--- config.mk ---
export PLATFORM = ihp-sg13g2
export DESIGN_NAME = boot_sequencer
export DESIGN_NICKNAME = d
export VERILOG_FILES = /design/src/rtl/boot_sequencer.sv
export SDC_FILE = /design/constraint.sdc
export NUM_CORES = 1
export LEC_CHECK = 0
export ABC_AREA = 0
export BUFFER_PORTS_ARGS = -buffer_cell sg13g2_buf_2
export CORE_MARGIN = 24
export CORE_UTILIZATION = 33
export DETAILED_ROUTE_END_ITERATION = 12
export MAX_ROUTING_LAYER = Metal4
export SLEW_MARGIN = 40
export SYNTH_ARGS = -nofsm -noshare
export SYNTH_HDL_FRONTEND = slang
export SYNTH_SLANG_ARGS = --single-unit
--- constraint.sdc ---
create_clock -name clk_i -period 1.55 [get_ports clk_i]
set_clock_uncertainty 0.1 [all_clocks]
set_input_delay 0.2325 -clock clk_i [delete_from_list [all_inputs] [get_ports clk_i]]
set_output_delay 0.2325 -clock clk_i [all_outputs]
set_load 0.02 [all_outputs]
--- src/rtl/boot_sequencer.sv ---
// Post-reset boot controller: samples the boot strap, copies the SPI flash image into SRAM or
// waits for DDR calibration, then releases the CPU with the matching boot address.
module boot_sequencer #(
    parameter int unsigned IMAGE_WORDS   = 1024,
    parameter logic [23:0] FLASH_BASE    = 24'h000000,
    parameter logic [31:0] SRAM_BASE     = 32'h0000_0000,
    parameter logic [31:0] DDR_BASE      = 32'h8000_0000,
    parameter int unsigned CALIB_TIMEOUT = 1048576
) (
    input  logic        clk_i,
    input  logic        rst_ni,
    input  logic [1:0]  boot_source_i,
    output logic        spi_start_o,
    output logic [7:0]  spi_tx_byte_o,
    output logic        spi_cs_hold_o,
    input  logic        spi_done_i,
    input  logic [7:0]  spi_rx_byte_i,
    output logic        mem_req_o,
    output logic [31:0] mem_addr_o,
    output logic [31:0] mem_wdata_o,
    input  logic        mem_ready_i,
    input  logic        ddr_calib_done_i,
    output logic        cpu_rst_no,
    output logic [31:0] boot_addr_o,
    output logic        boot_done_o,
    output logic        boot_error_o
);

    localparam int unsigned IDX_W = 17;
    localparam int unsigned CNT_W = $clog2(CALIB_TIMEOUT + 1);
    localparam logic [IDX_W-1:0] LAST_IDX  = IDX_W'(IMAGE_WORDS - 1);
    localparam logic [CNT_W-1:0] CALIB_MAX = CNT_W'(CALIB_TIMEOUT - 1);

    localparam logic [3:0] S_SAMPLE   = 4'd0;
    localparam logic [3:0] S_CMD      = 4'd1;
    localparam logic [3:0] S_A2       = 4'd2;
    localparam logic [3:0] S_A1       = 4'd3;
    localparam logic [3:0] S_A0       = 4'd4;
    localparam logic [3:0] S_DATA     = 4'd5;
    localparam logic [3:0] S_WRITE    = 4'd6;
    localparam logic [3:0] S_DDR_WAIT = 4'd7;
    localparam logic [3:0] S_RELEASE  = 4'd8;
    localparam logic [3:0] S_DONE     = 4'd9;
    localparam logic [3:0] S_ERROR    = 4'd10;

    logic [3:0]       r_state,      w_state_nxt;
    logic             r_spi_start,  w_spi_start_nxt;
    logic [7:0]       r_spi_tx,     w_spi_tx_nxt;
    logic             r_cs_hold,    w_cs_hold_nxt;
    logic             r_mem_req,    w_mem_req_nxt;
    logic [31:0]      r_mem_addr,   w_mem_addr_nxt;
    logic [31:0]      r_mem_wdata,  w_mem_wdata_nxt;
    logic             r_cpu_rst_n,  w_cpu_rst_n_nxt;
    logic [31:0]      r_boot_addr,  w_boot_addr_nxt;
    logic             r_boot_done,  w_boot_done_nxt;
    logic             r_boot_error, w_boot_error_nxt;
    logic [1:0]       r_byte_cnt,   w_byte_cnt_nxt;
    logic [23:0]      r_shift,      w_shift_nxt;
    logic [IDX_W-1:0] r_word_idx,   w_word_idx_nxt;
    logic [CNT_W-1:0] r_calib_cnt,  w_calib_cnt_nxt;

    // State register and all registered outputs
    always_ff @(posedge clk_i) begin
        if (!rst_ni) begin
            r_state      <= S_SAMPLE;
            r_spi_start  <= 1'b0;
            r_spi_tx     <= 8'h00;
            r_cs_hold    <= 1'b0;
            r_mem_req    <= 1'b0;
            r_mem_addr   <= 32'h0;
            r_mem_wdata  <= 32'h0;
            r_cpu_rst_n  <= 1'b0;
            r_boot_addr  <= 32'h0;
            r_boot_done  <= 1'b0;
            r_boot_error <= 1'b0;
            r_byte_cnt   <= 2'd0;
            r_shift      <= 24'h0;
            r_word_idx   <= '0;
            r_calib_cnt  <= '0;
        end else begin
            r_state      <= w_state_nxt;
            r_spi_start  <= w_spi_start_nxt;
            r_spi_tx     <= w_spi_tx_nxt;
            r_cs_hold    <= w_cs_hold_nxt;
            r_mem_req    <= w_mem_req_nxt;
            r_mem_addr   <= w_mem_addr_nxt;
            r_mem_wdata  <= w_mem_wdata_nxt;
            r_cpu_rst_n  <= w_cpu_rst_n_nxt;
            r_boot_addr  <= w_boot_addr_nxt;
            r_boot_done  <= w_boot_done_nxt;
            r_boot_error <= w_boot_error_nxt;
            r_byte_cnt   <= w_byte_cnt_nxt;
            r_shift      <= w_shift_nxt;
            r_word_idx   <= w_word_idx_nxt;
            r_calib_cnt  <= w_calib_cnt_nxt;
        end
    end

    // Next-state logic; each SPI byte is launched on the transition that retires the previous one
    always_comb begin
        w_state_nxt      = r_state;
        w_spi_start_nxt  = 1'b0;
        w_spi_tx_nxt     = r_spi_tx;
        w_cs_hold_nxt    = r_cs_hold;
        w_mem_req_nxt    = r_mem_req;
        w_mem_addr_nxt   = r_mem_addr;
        w_mem_wdata_nxt  = r_mem_wdata;
        w_cpu_rst_n_nxt  = r_cpu_rst_n;
        w_boot_addr_nxt  = r_boot_addr;
        w_boot_done_nxt  = r_boot_done;
        w_boot_error_nxt = r_boot_error;
        w_byte_cnt_nxt   = r_byte_cnt;
        w_shift_nxt      = r_shift;
        w_word_idx_nxt   = r_word_idx;
        w_calib_cnt_nxt  = r_calib_cnt;

        case (r_state)
            S_SAMPLE: begin
                case (boot_source_i)
                    2'd0: begin
                        w_state_nxt     = S_CMD;
                        w_spi_start_nxt = 1'b1;
                        w_spi_tx_nxt    = 8'h03;
                        w_cs_hold_nxt   = 1'b1;
                    end
                    2'd1: begin
                        w_boot_addr_nxt = SRAM_BASE;
                        w_state_nxt     = S_RELEASE;
                    end
                    2'd2: begin
                        w_calib_cnt_nxt = '0;
                        w_state_nxt     = S_DDR_WAIT;
                    end
                    default: begin
                        w_boot_error_nxt = 1'b1;
                        w_state_nxt      = S_ERROR;
                    end
                endcase
            end
            S_CMD, S_A2, S_A1, S_A0: begin
                if (spi_done_i) begin
                    w_spi_start_nxt = 1'b1;
                    case (r_state)
                        S_CMD: begin
                            w_spi_tx_nxt = FLASH_BASE[23:16];
                            w_state_nxt  = S_A2;
                        end
                        S_A2: begin
                            w_spi_tx_nxt = FLASH_BASE[15:8];
                            w_state_nxt  = S_A1;
                        end
                        S_A1: begin
                            w_spi_tx_nxt = FLASH_BASE[7:0];
                            w_state_nxt  = S_A0;
                        end
                        default: begin
                            w_spi_tx_nxt   = 8'h00;
                            w_byte_cnt_nxt = 2'd0;
                            w_state_nxt    = S_DATA;
                        end
                    endcase
                end
            end
            S_DATA: begin
                if (spi_done_i) begin
                    w_byte_cnt_nxt = r_byte_cnt + 2'd1;
                    if (r_byte_cnt == 2'd3) begin
                        // Earlier bytes sit in r_shift, byte 0 lowest
                        w_mem_req_nxt   = 1'b1;
                        w_mem_addr_nxt  = SRAM_BASE + 32'({r_word_idx, 2'b00});
                        w_mem_wdata_nxt = {spi_rx_byte_i, r_shift};
                        w_state_nxt     = S_WRITE;
                        if (r_word_idx == LAST_IDX) begin
                            w_cs_hold_nxt = 1'b0;
                        end
                    end else begin
                        w_shift_nxt     = {spi_rx_byte_i, r_shift[23:8]};
                        w_spi_start_nxt = 1'b1;
                        w_spi_tx_nxt    = 8'h00;
                    end
                end
            end
            S_WRITE: begin
                if (r_mem_req && mem_ready_i) begin
                    w_mem_req_nxt  = 1'b0;
                    w_word_idx_nxt = r_word_idx + IDX_W'(1);
                    if (r_word_idx == LAST_IDX) begin
                        w_cs_hold_nxt   = 1'b0;
                        w_boot_addr_nxt = SRAM_BASE;
                        w_state_nxt     = S_RELEASE;
                    end else begin
                        w_spi_start_nxt = 1'b1;
                        w_spi_tx_nxt    = 8'h00;
                        w_state_nxt     = S_DATA;
                    end
                end
            end
            S_DDR_WAIT: begin
                // Calibration has priority over a coincident timeout
                if (ddr_calib_done_i) begin
                    w_boot_addr_nxt = DDR_BASE;
                    w_state_nxt     = S_RELEASE;
                end else if (r_calib_cnt == CALIB_MAX) begin
                    w_boot_error_nxt = 1'b1;
                    w_state_nxt      = S_ERROR;
                end else begin
                    w_calib_cnt_nxt = r_calib_cnt + CNT_W'(1);
                end
            end
            S_RELEASE: begin
                w_cpu_rst_n_nxt = 1'b1;
                w_boot_done_nxt = 1'b1;
                w_state_nxt     = S_DONE;
            end
            S_DONE: begin
                w_state_nxt = S_DONE;
            end
            S_ERROR: begin
                w_boot_error_nxt = 1'b1;
                w_cpu_rst_n_nxt  = 1'b0;
                w_cs_hold_nxt    = 1'b0;
                w_mem_req_nxt    = 1'b0;
            end
            default: begin
                w_boot_error_nxt = 1'b1;
                w_cs_hold_nxt    = 1'b0;
                w_mem_req_nxt    = 1'b0;
                w_state_nxt      = S_ERROR;
            end
        endcase
    end

    assign spi_start_o   = r_spi_start;
    assign spi_tx_byte_o = r_spi_tx;
    assign spi_cs_hold_o = r_cs_hold;
    assign mem_req_o     = r_mem_req;
    assign mem_addr_o    = r_mem_addr;
    assign mem_wdata_o   = r_mem_wdata;
    assign cpu_rst_no    = r_cpu_rst_n;
    assign boot_addr_o   = r_boot_addr;
    assign boot_done_o   = r_boot_done;
    assign boot_error_o  = r_boot_error;

endmodule

==> impl_results.md, run 1 <==
- TritonCTS clock tree: done
- Ports: 125
- RD Place Congestion: 0.638
- Reg2Reg Depth: 6
- Core area: 36,200 sq um
- Arrival @ worst endpoint: 1630 ps
- Total chip power: 0.00970 W
- Kind of critical path: reg -> reg
- ANT cells: 0
- Latest clock arrival within the worst-skew pair: 370 ps
- Worst min path class: in -> reg
- Slew Viols, Final: 0
- Hold Crit Depth: 3
- Via count: 5,003
- Final setup viols: 0
- Iteration-0 DRC Markers: 255
- Share of layout cells above drive strength 1: 0.157
- Fin crit share: 0.957
- Fin. Hold Viols: 0
- Die ar.: 57,500 sq um
- DR vias/cell: 5.20
- Synthesized area per cell: 17.7 sq um
- P_leak: 1380 nW
- Total Wirelength: 23.7 mm
- Req. time, crit path: 1700 ps
- Num CTS Buffers: 49
- Register area: 6120 sq um
- CTS Sinks: 125
- Filler cells: 2,238
- DR DRC count: 0
- Place WS: 22.6 ps
- Max-fanout violation count: 1
- RR Startpoint: r_state[3]$_SDFFE_PN0P_
- FP Rows: 50
- Number of well taps: 0
- Largest net degree at the start of global routing: 17
- Max_cap viols: 0
- Hold Path Sink: r_shift[20]$_SDFFE_PN0P_
- Max FO, Critical Path: 8
- Reg-to-reg setup timing slack: 70 ps
- Final HPWL DP: 18.4 mm
- Synth Register Bits: 125
- First-pass GRT wire length: 37.2 mm
- DIE HEIGHT: 240 microns
- DRT Pass-1 Iters: 4
- Vias in the first global route: 5,386
- Failing checks: max-fanout violations
- Number of I/O port buffers: 72
- Wirelength per Cell: 24.6 microns
- Max frequency: 0.674 GHz
- Final setup margin: 66.7 ps
- Multi-input gate area: 5000 sq um
- Final min period: 1480 ps
- Worst-Margin Slew: 273 ps
- Starting Density: 0.335
- Setup crit start kind: flip-flop
- Placed insts: 908
- VDD IR max: 6570 uV
- Post-route insts no fill: 963
- Post-Syn Area: 12,100 sq um
- Clk root buf: buf_8
- Yosys warns: 1
- Outcome: finished with violations
- Syn Inst Count: 686
- Aggregate global routing overflow: 0
- Ys flop type: dfrbpq_1
- Die width: 240 microns
- Max H-tree Level: 5
- Sequential share of the synthesized area: 0.504
- CTS max path bufs: 3
- Hold path start: spi_rx_byte_i[4]
- Layout area overhead: 26.0%
- Library cells used by synthesis: 40
- Final net count: 977
- Worst slew margin: 0.891
- Final antenna-violating net count: 0
- Crit Reg-Reg Endpoint: r_state[2]$_SDFFE_PN0P_
- Antenna violations before repair: 0
- PwrDens: 634 nW/um^2
- Total Routing Usage GR: 0.0773
- Worst-path clk slew: 20 ps
- Worst setup EP type: flip-flop
==> critical path, stage by stage (launching register included) <==
cell and delay, ps:
dfrbpq_1 230, buf_1 190, nor2b_2 200, a22oi_1 110
o21ai_1 170, or3_2 170, mux2_2 180
==> cell usage in the layout, fill, tap and decap left out, types with 13 or more instances in the layout <==
cell	instances
buf_2	80
dfrbpq_1	125
and2_1	88
a21oi_1	24
mux2_1	77
xor2_1	13
buf_16	16
tielo	52
nand3_1	38
a22oi_1	15
nand4_1	14
tiehi	125
nand2_1	24
buf_8	33
o21ai_1	17
buf_1	63
nor2_1	45
inv_1	21
==> synth_stat cells, types with 10 or more instances <==
cell,n,area [sq um]
and2_1,88,798
buf_2,12,109
mux2_1,77,1400
nor3_1,11,99.8
xor2_1,13,189
dfrbpq_1,125,6120
o21ai_1,17,154
inv_1,18,98.0
a22oi_1,15,163
nand2_1,24,174
buf_4,10,145
buf_1,72,523
nand3_1,38,345
nor2_1,45,327
nand4_1,14,152
a21oi_1,25,227
==> kinds of logic (layout without fill, tap and decap cells) <==
family	count (synthesis)	in the layout	synth area share
compound gates	66	66	0.0551
flops	125	125	0.504
buf+inv	117	219	0.0835
xor+xnor	16	16	0.0191
mux	79	79	0.118
other cells	2	177	0.00120
simple gates	281	281	0.218
==> power breakdown <==
group	internal, W	switching (W)	total [W]
registers	0.00449	0.0000402	0.00453
clock network	0.00306	0.00122	0.00428
logic	0.000330	0.000553	0.000883
==> layer usage <==
layer   up-vias  wire length, microns  GRT usage
Metal5        -                     0          -
Metal4        0                   454          0
Metal3       65                  9800     0.0848
Metal2     2171                 13400      0.145
Metal1     2767                     -          -
==> sequential cells by signal (all words and copies together), names as in the netlist <==
signal,cells
boot_addr_o,1
boot_done_o,1
boot_error_o,1
cpu_rst_no,1
mem_addr_o,17
mem_req_o,1
mem_wdata_o,32
r_byte_cnt,2
r_calib_cnt,21
r_shift,24
r_state,4
r_word_idx,17
spi_cs_hold_o,1
spi_start_o,1
spi_tx_byte_o,1
==> through the flow <==
stage	TNS [ps]	instance area (sq um)	hold slack (ps)	util
finish	0	15300	39.6	0.423
global route	-10.2	15300	11.8	0.423
CTS	0	15300	11.8	0.422
detailed placement	0	13700	166	0.379
global placement	0	13700	163	0.379
floorplan	0	13400	147	-
==> worst max-delay path by stage <==
stage | start | end | slack [ps] | cells past startpoint
after floorplan | r_calib_cnt[1]$_SDFFE_PN0P_ | r_calib_cnt[15]$_SDFFE_PN0P_ | 200 | 8
after global placement | spi_done_i | spi_start_o$_SDFF_PN0_ | 20 | 8
after detailed placement | spi_done_i | spi_start_o$_SDFF_PN0_ | 20 | 8
after CTS | r_state[3]$_SDFFE_PN0P_ | spi_start_o$_SDFF_PN0_ | 70 | 6
after global routing | r_calib_cnt[0]$_SDFFE_PN0P_ | r_calib_cnt[14]$_SDFFE_PN0P_ | -10 | 7
final | r_state[3]$_SDFFE_PN0P_ | r_state[2]$_SDFFE_PN0P_ | 70 | 6
==> cell type report <==
cell class	instances	area share
Inverter	18	0.00640
Sequential cell	125	0.400
Clock inverter	3	0.00107
Timing Repair Buffer	149	0.0831
Clock buffer	49	0.0983
Multi-Input combinational cell	442	0.327
Tie cell	177	0.0839
==> repair_timing <==
action	4_1_cts	5_1_grt
setup buffers	0	2
gates resized for setup	0	4
endpoints found under the setup margin	0	5
endpoints found under the hold margin	1	0
hold buffers	1	0
(Power assumes the default switching activity.)
==> inputs of run 2 (changes only) <==
PLACE_DENSITY = 0.53   (was unset)
RECOVER_POWER = 50   (was unset)
==> impl_results.md, run 2 (synthesized netlist as in run 1, its figures left out) <==
- Worst slew margin: 0.883 (-0.00786)
- Number of I/O port buffers: 72 (unchanged)
- Wirelength per Cell: 24.5 microns (-0.47%)
- Antenna violations before repair: 0 (unchanged)
- DR DRC count: 0 (unchanged)
- Die width: 240 microns (unchanged)
- Fin crit share: 0.937 (-0.0196)
- Vias in the first global route: 5,455 (+1.3%)
- Clk pwr share: 0.442 (about the same)
- Final net count: 985 (+0.82%)
- Via count: 4,985 (-0.36%)
- Combinational power share: 0.089 (-0.002)
- Share of layout cells above drive strength 1: 0.0947 (-0.0621)
- Setup crit start kind: flip-flop
- Sw Pwr: 0.00180 W (-0.93%)
- Slew Viols, Final: 0 (unchanged)
- CTS Sinks: 125 (unchanged)
- DIE HEIGHT: 240 microns (unchanged)
- Reg-to-reg setup timing slack: 100 ps (+30 ps)
- Core area: 36,200 sq um (unchanged)
- Req. time, crit path: 1670 ps (-30 ps)
- RD Place Congestion: 0.639 (+0.13%)
- PwrDens: 635 nW/um^2 (+0.17%)
- Largest net degree at the start of global routing: 17 (unchanged)
- Worst setup EP type: flip-flop
- Max H-tree Level: 5 (unchanged)
- DRT Pass-1 Iters: 4 (unchanged)
- Aggregate global routing overflow: 0 (unchanged)
- Area post-placement: 13,800 sq um (+0.32%)
- Max reg flops: 32 (unchanged)
- Kind of critical path: reg -> reg
- Commonest cells after routing, fill and taps aside: buf_1 (128), dfrbpq_1 (125), tiehi (125)
- VDD IR max: 7600 uV (+16%)
- Metal3 routed WL: 10.5 mm (+7.3%)
- FP Rows: 50 (unchanged)
- Hold Crit Depth: 3 (unchanged)
- Ports: 125 (unchanged)
- Fin. Hold Viols: 0 (unchanged)
- Switching Fraction: 0.186 (-0.00125)
- Worst-Margin Slew: 293 ps (+19.7 ps)
- Reg power frac: 0.469 (+0.002)
- Hold Path Sink: mem_wdata_o[27]$_SDFFE_PN0P_
- First-pass GRT wire length: 36.7 mm (-1.6%)
- Final min period: 1450 ps (-30.4 ps)
- Total Wirelength: 23.8 mm (+0.36%)
- CTS max path bufs: 3 (unchanged)
- Max-fanout violation count: 1 (unchanged)
- Max_cap viols: 0 (unchanged)
- Total Routing Usage GR: 0.0766 (-0.000758)
- Arrival @ worst endpoint: 1570 ps (-60 ps)
- Number of well taps: 0 (unchanged)
- Max FO, Critical Path: 5 (-3)
- Final setup viols: 0 (unchanged)
- Hold path start: spi_rx_byte_i[3]
- Final HPWL DP: 18.7 mm (+1.9%)
- RR Startpoint: r_calib_cnt[3]$_SDFFE_PN0P_
- Worst min path class: in -> reg
- P_leak: 1390 nW (+0.25%)
- Setup TNS: 0 ps (unchanged)
- Crit Reg-Reg Endpoint: r_state[1]$_SDFFE_PN0P_
- Max frequency: 0.688 GHz (+2.1%)
- Final antenna-violating net count: 0 (unchanged)
- DR vias/cell: 5.13 (-1.2%)
- Die ar.: 57,500 sq um (unchanged)
- Num CTS Buffers: 49 (unchanged)
- Most common cell after layout, fill and taps aside: buf_1
- Final instance area: 15,200 sq um (-0.43%)
- Metal2 WL: 13.0 mm (-3.0%)
- Latest clock arrival within the worst-skew pair: 360 ps (about the same)
- Starting Density: 0.335 (unchanged)
- TritonCTS clock tree: done
- Outcome: finished with violations
- Clk root buf: buf_8
- Worst-path clk slew: 30 ps (about the same)
- Unrepaired setup endpoints after global routing: no
- Int Pwr: 0.00787 W (-0.10%)
- Layout area overhead: 25.5%
- Reg2Reg Depth: 6 (unchanged)
- Metal4 WL: 228 microns (-50%)
- Iteration-0 DRC Markers: 161 (-37%)
- Failing checks: max-fanout violations
- ANT cells: 0 (unchanged)
[run 2: through the flow]
| step | util | hold slack (ps) | instances | total power, W | worst slack, ps |
|---|---|---|---|---|---|
| 6_report | 0.421 | 37.8 | 971 | 0.00967 | 97.1 |
| 5_1_grt | 0.421 | 3.48 | 971 | 0.0100 | 7.51 |
| 4_1_cts | 0.422 | 9.51 | 966 | 0.00973 | 38.8 |
| 3_5_place_dp | 0.380 | 167 | 914 | 0.00542 | 45.2 |
| 3_3_place_gp | 0.380 | 163 | 914 | 0.00543 | 46.4 |
| 2_1_floorplan | - | 147 | 861 | 0.00524 | 198 |
[run 2: area by class of cell]
cell class | instances | area, sq um
flip-flops and latches | 125 | 6120
clock inverters | 3 | 16.3
multi-input cells | 442 | 5000
tie cells | 177 | 1280
clock buffers | 49 | 1500
repair buffers | 157 | 1220
fillers | 2229 | 21000
inverters | 18 | 98.0
[run 2: worst max-delay path by stage]
stage / from / end / slack, ps / cells past startpoint
after floorplan: r_calib_cnt[1]$_SDFFE_PN0P_ / r_calib_cnt[15]$_SDFFE_PN0P_ / 200 / 8
after global placement: r_state[0]$_SDFFE_PN0P_ / spi_start_o$_SDFF_PN0_ / 50 / 7
after global routing: r_calib_cnt[3]$_SDFFE_PN0P_ / r_state[1]$_SDFFE_PN0P_ / 8 / 6
final: r_calib_cnt[3]$_SDFFE_PN0P_ / r_state[1]$_SDFFE_PN0P_ / 100 / 6
after detailed placement: spi_done_i / mem_wdata_o[14]$_SDFFE_PN0P_ / 50 / 8
after CTS: r_state[3]$_SDFFE_PN0P_ / spi_start_o$_SDFF_PN0_ / 40 / 7
[run 2: critical path, cell delays in order, from the launching register on]
cell and delay [ps]:
dfrbpq_1 200, and4_1 210, and4_1 220, a21oi_2 120
buf_2 120, or4_1 200, a221oi_1 140
[run 2: what timing repair did]
action / CTS / global route
endpoints found under the setup margin: 0 / 33
resized for setup: 0 / 3
setup buffers: 0 / 4
hold endpoints to repair: 0 / 1
hold buffers: 0 / 1
[run 2: per-layer routing]
layer,share of wire,vias to the layer above,GRT usage
Metal1,-,2795,-
Metal2,0.55,2145,0.135
Metal3,0.44,45,0.0906
Metal4,0.0096,0,0.000526
Metal5,0,-,-
[run 2: power by group through the flow]
stage	Combinational [W]	Sequential [W]	Clock, W
floorplan	0.000673	0.00456	0
global placement	0.000851	0.00458	0
detailed placement	0.000844	0.00458	0
CTS	0.000848	0.00454	0.00434
global route	0.000955	0.00455	0.00452
finish	0.000858	0.00454	0.00427
==> inputs of run 3 (changes only) <==
PLACE_DENSITY = unset   (was 0.53)
==> impl_results.md, run 3 (synthesized netlist as in run 1, its figures left out) <==
- Number of well taps: 0 (unchanged)
- FP Rows: 50 (unchanged)
- DRT Pass-1 Iters: 4 (unchanged)
- Die ar.: 57,500 sq um (unchanged)
- Max H-tree Level: 5 (unchanged)
- Via count: 4,992 (+0.14%)
- VDD IR max: 6560 uV (-14%)
- Ports: 125 (unchanged)
- Iteration-0 DRC Markers: 239 (+48%)
- Aggregate global routing overflow: 0 (unchanged)
- Max_cap viols: 0 (unchanged)
- First-pass GRT wire length: 37.2 mm (+1.6%)
- Setup TNS: 0 ps (unchanged)
- Wirelength per Cell: 24.6 microns (+0.36%)
- Latest clock arrival within the worst-skew pair: 370 ps (about the same)
- DR DRC count: 0 (unchanged)
- Total chip power: 0.00967 W (about the same)
- Core area: 36,200 sq um (unchanged)
- Total Routing Usage GR: 0.0773 (+0.000758)
- Final setup margin: 77.9 ps (-19.1 ps)
- CP max stage delay: 230 ps (about the same)
- Final min period: 1470 ps (+19.1 ps)
- Max frequency: 0.679 GHz (-1.3%)
- Worst min path class: in -> reg
- Final setup viols: 0 (unchanged)
- Setup crit start kind: flip-flop
- Worst slew margin: 0.890 (+0.00718)
- Final HPWL DP: 18.4 mm (-1.9%)
- PwrDens: 637 nW/um^2 (+0.44%)
- TritonCTS clock tree: done
- Worst Path Buf+Inv: 1 (unchanged)
- Max-fanout violation count: 1 (unchanged)
- Slew Viols, Final: 0 (unchanged)
- Die width: 240 microns (unchanged)
- Share of layout cells above drive strength 1: 0.0914 (-0.00337)
- Post-route insts no fill: 963 (-0.82%)
- DR vias/cell: 5.18 (+0.97%)
- Hold_ws: 39.1 ps (+1.25 ps)
- CP delay by family, top: simple AND/OR/NAND/NOR gates
- Arrival @ worst endpoint: 1620 ps (+50 ps)
- Number of I/O port buffers: 72 (unchanged)
- Worst setup EP type: flip-flop
- Fin crit share: 0.950 (+0.0124)
- Largest net degree at the start of global routing: 17 (unchanged)
- Multi-input gate area: 5000 sq um (+0.11%)
- Worst-path clk slew: 20 ps (about the same)
- Placed insts: 908 (-0.66%)
- ANT cells: 0 (unchanged)
- Vias in the first global route: 5,386 (-1.3%)
- Layout area overhead: 25.0%
- Worst-path cell chain: buf_1 > nor2b_2 > a22oi_1 > o21ai_1 > or3_2 > mux2_2
- Fin. Hold Viols: 0 (unchanged)
- Final net count: 977 (-0.81%)
- Worst-Margin Slew: 275 ps (-18.0 ps)
- Clk root buf: buf_8
- Place WS: 22.6 ps (-22.5 ps)
- Filler cells: 2,257 (+1.3%)
- Commonest cells after routing, fill and taps aside: dfrbpq_1 (125), tiehi (125), buf_1 (125)
- Register area: 6120 sq um (unchanged)
- RD Place Congestion: 0.638 (-0.13%)
- Kind of critical path: reg -> reg
- Failing checks: max-fanout violations
- Total Wirelength: 23.7 mm (-0.47%)
- Slowest library cell on the worst path: dfrbpq_1
- Max reg flops: 32 (unchanged)
- Max FO, Critical Path: 8 (+3)
- Final antenna-violating net count: 0 (unchanged)
- Antenna violations before repair: 0 (unchanged)
- DIE HEIGHT: 240 microns (unchanged)
- Outcome: finished with violations
- Starting Density: 0.335 (unchanged)
- CTS Sinks: 125 (unchanged)
- Num CTS Buffers: 49 (unchanged)
- Req. time, crit path: 1690 ps (+20 ps)
- CTS max path bufs: 3 (unchanged)
- P_leak: 1380 nW (-0.23%)
run 3: cell count changes in the layout (fill, tap and decap cells not counted), sizes merged:
cell / previous run / this run
buf: 205 / 197
run 3: what timing repair did:
item	CTS	global route
gates resized for setup	0	4
setup buffers	0	2
hold buffers	1	0
hold endpoints to repair	1	0
endpoints found under the setup margin	0	5
run 3: worst paths after layout:
| path | slack, ps | depth (start not counted) | endpoint | from |
|---|---|---|---|---|
| setup / recovery | 80 | 6 | r_state[2]$_SDFFE_PN0P_ | r_state[3]$_SDFFE_PN0P_ |
| hold reg to reg | 170 | 2 | r_calib_cnt[20]$_SDFFE_PN0P_ | r_calib_cnt[20]$_SDFFE_PN0P_ |
| hold / removal | 40 | 3 | r_shift[20]$_SDFFE_PN0P_ | spi_rx_byte_i[4] |
| setup reg to reg | 80 | 6 | r_state[2]$_SDFFE_PN0P_ | r_state[3]$_SDFFE_PN0P_ |
run 3: power by group:
part           internal (W)  switching [W]
logic              0.000319       0.000548
clock network       0.00306        0.00122
registers           0.00449      0.0000391
run 3: per-layer routing:
layer | vias up | share of wire | wire length (microns) | track usage
Metal1 | 2768 | - | - | -
Metal2 | 2147 | 0.56 | 13300 | 0.145
Metal3 | 77 | 0.42 | 9830 | 0.0848
Metal4 | 0 | 0.022 | 523 | 0
Metal5 | - | 0 | 0 | -
run 3: cell type report:
cell class,count,share of cell area
Timing Repair Buffer,149,0.0757
Sequential cell,125,0.404
Inverter,18,0.00646
Tie cell,177,0.0846
Multi-Input combinational cell,442,0.330
Clock inverter,3,0.00108
Clock buffer,49,0.0991
run 3: metrics by stage:
step / cell area [sq um] / util
after floorplan: 13400 / -
after global placement: 13700 / 0.379
after detailed placement: 13700 / 0.379
after CTS: 15300 / 0.422
after global routing: 15200 / 0.419
final: 15200 / 0.419
run 3: worst register-to-register path: stages, from the launching register on:
cell      delay, ps
dfrbpq_1        230
buf_1           190
nor2b_2         200
a22oi_1         100
o21ai_1         170
or3_2           170
mux2_2          180
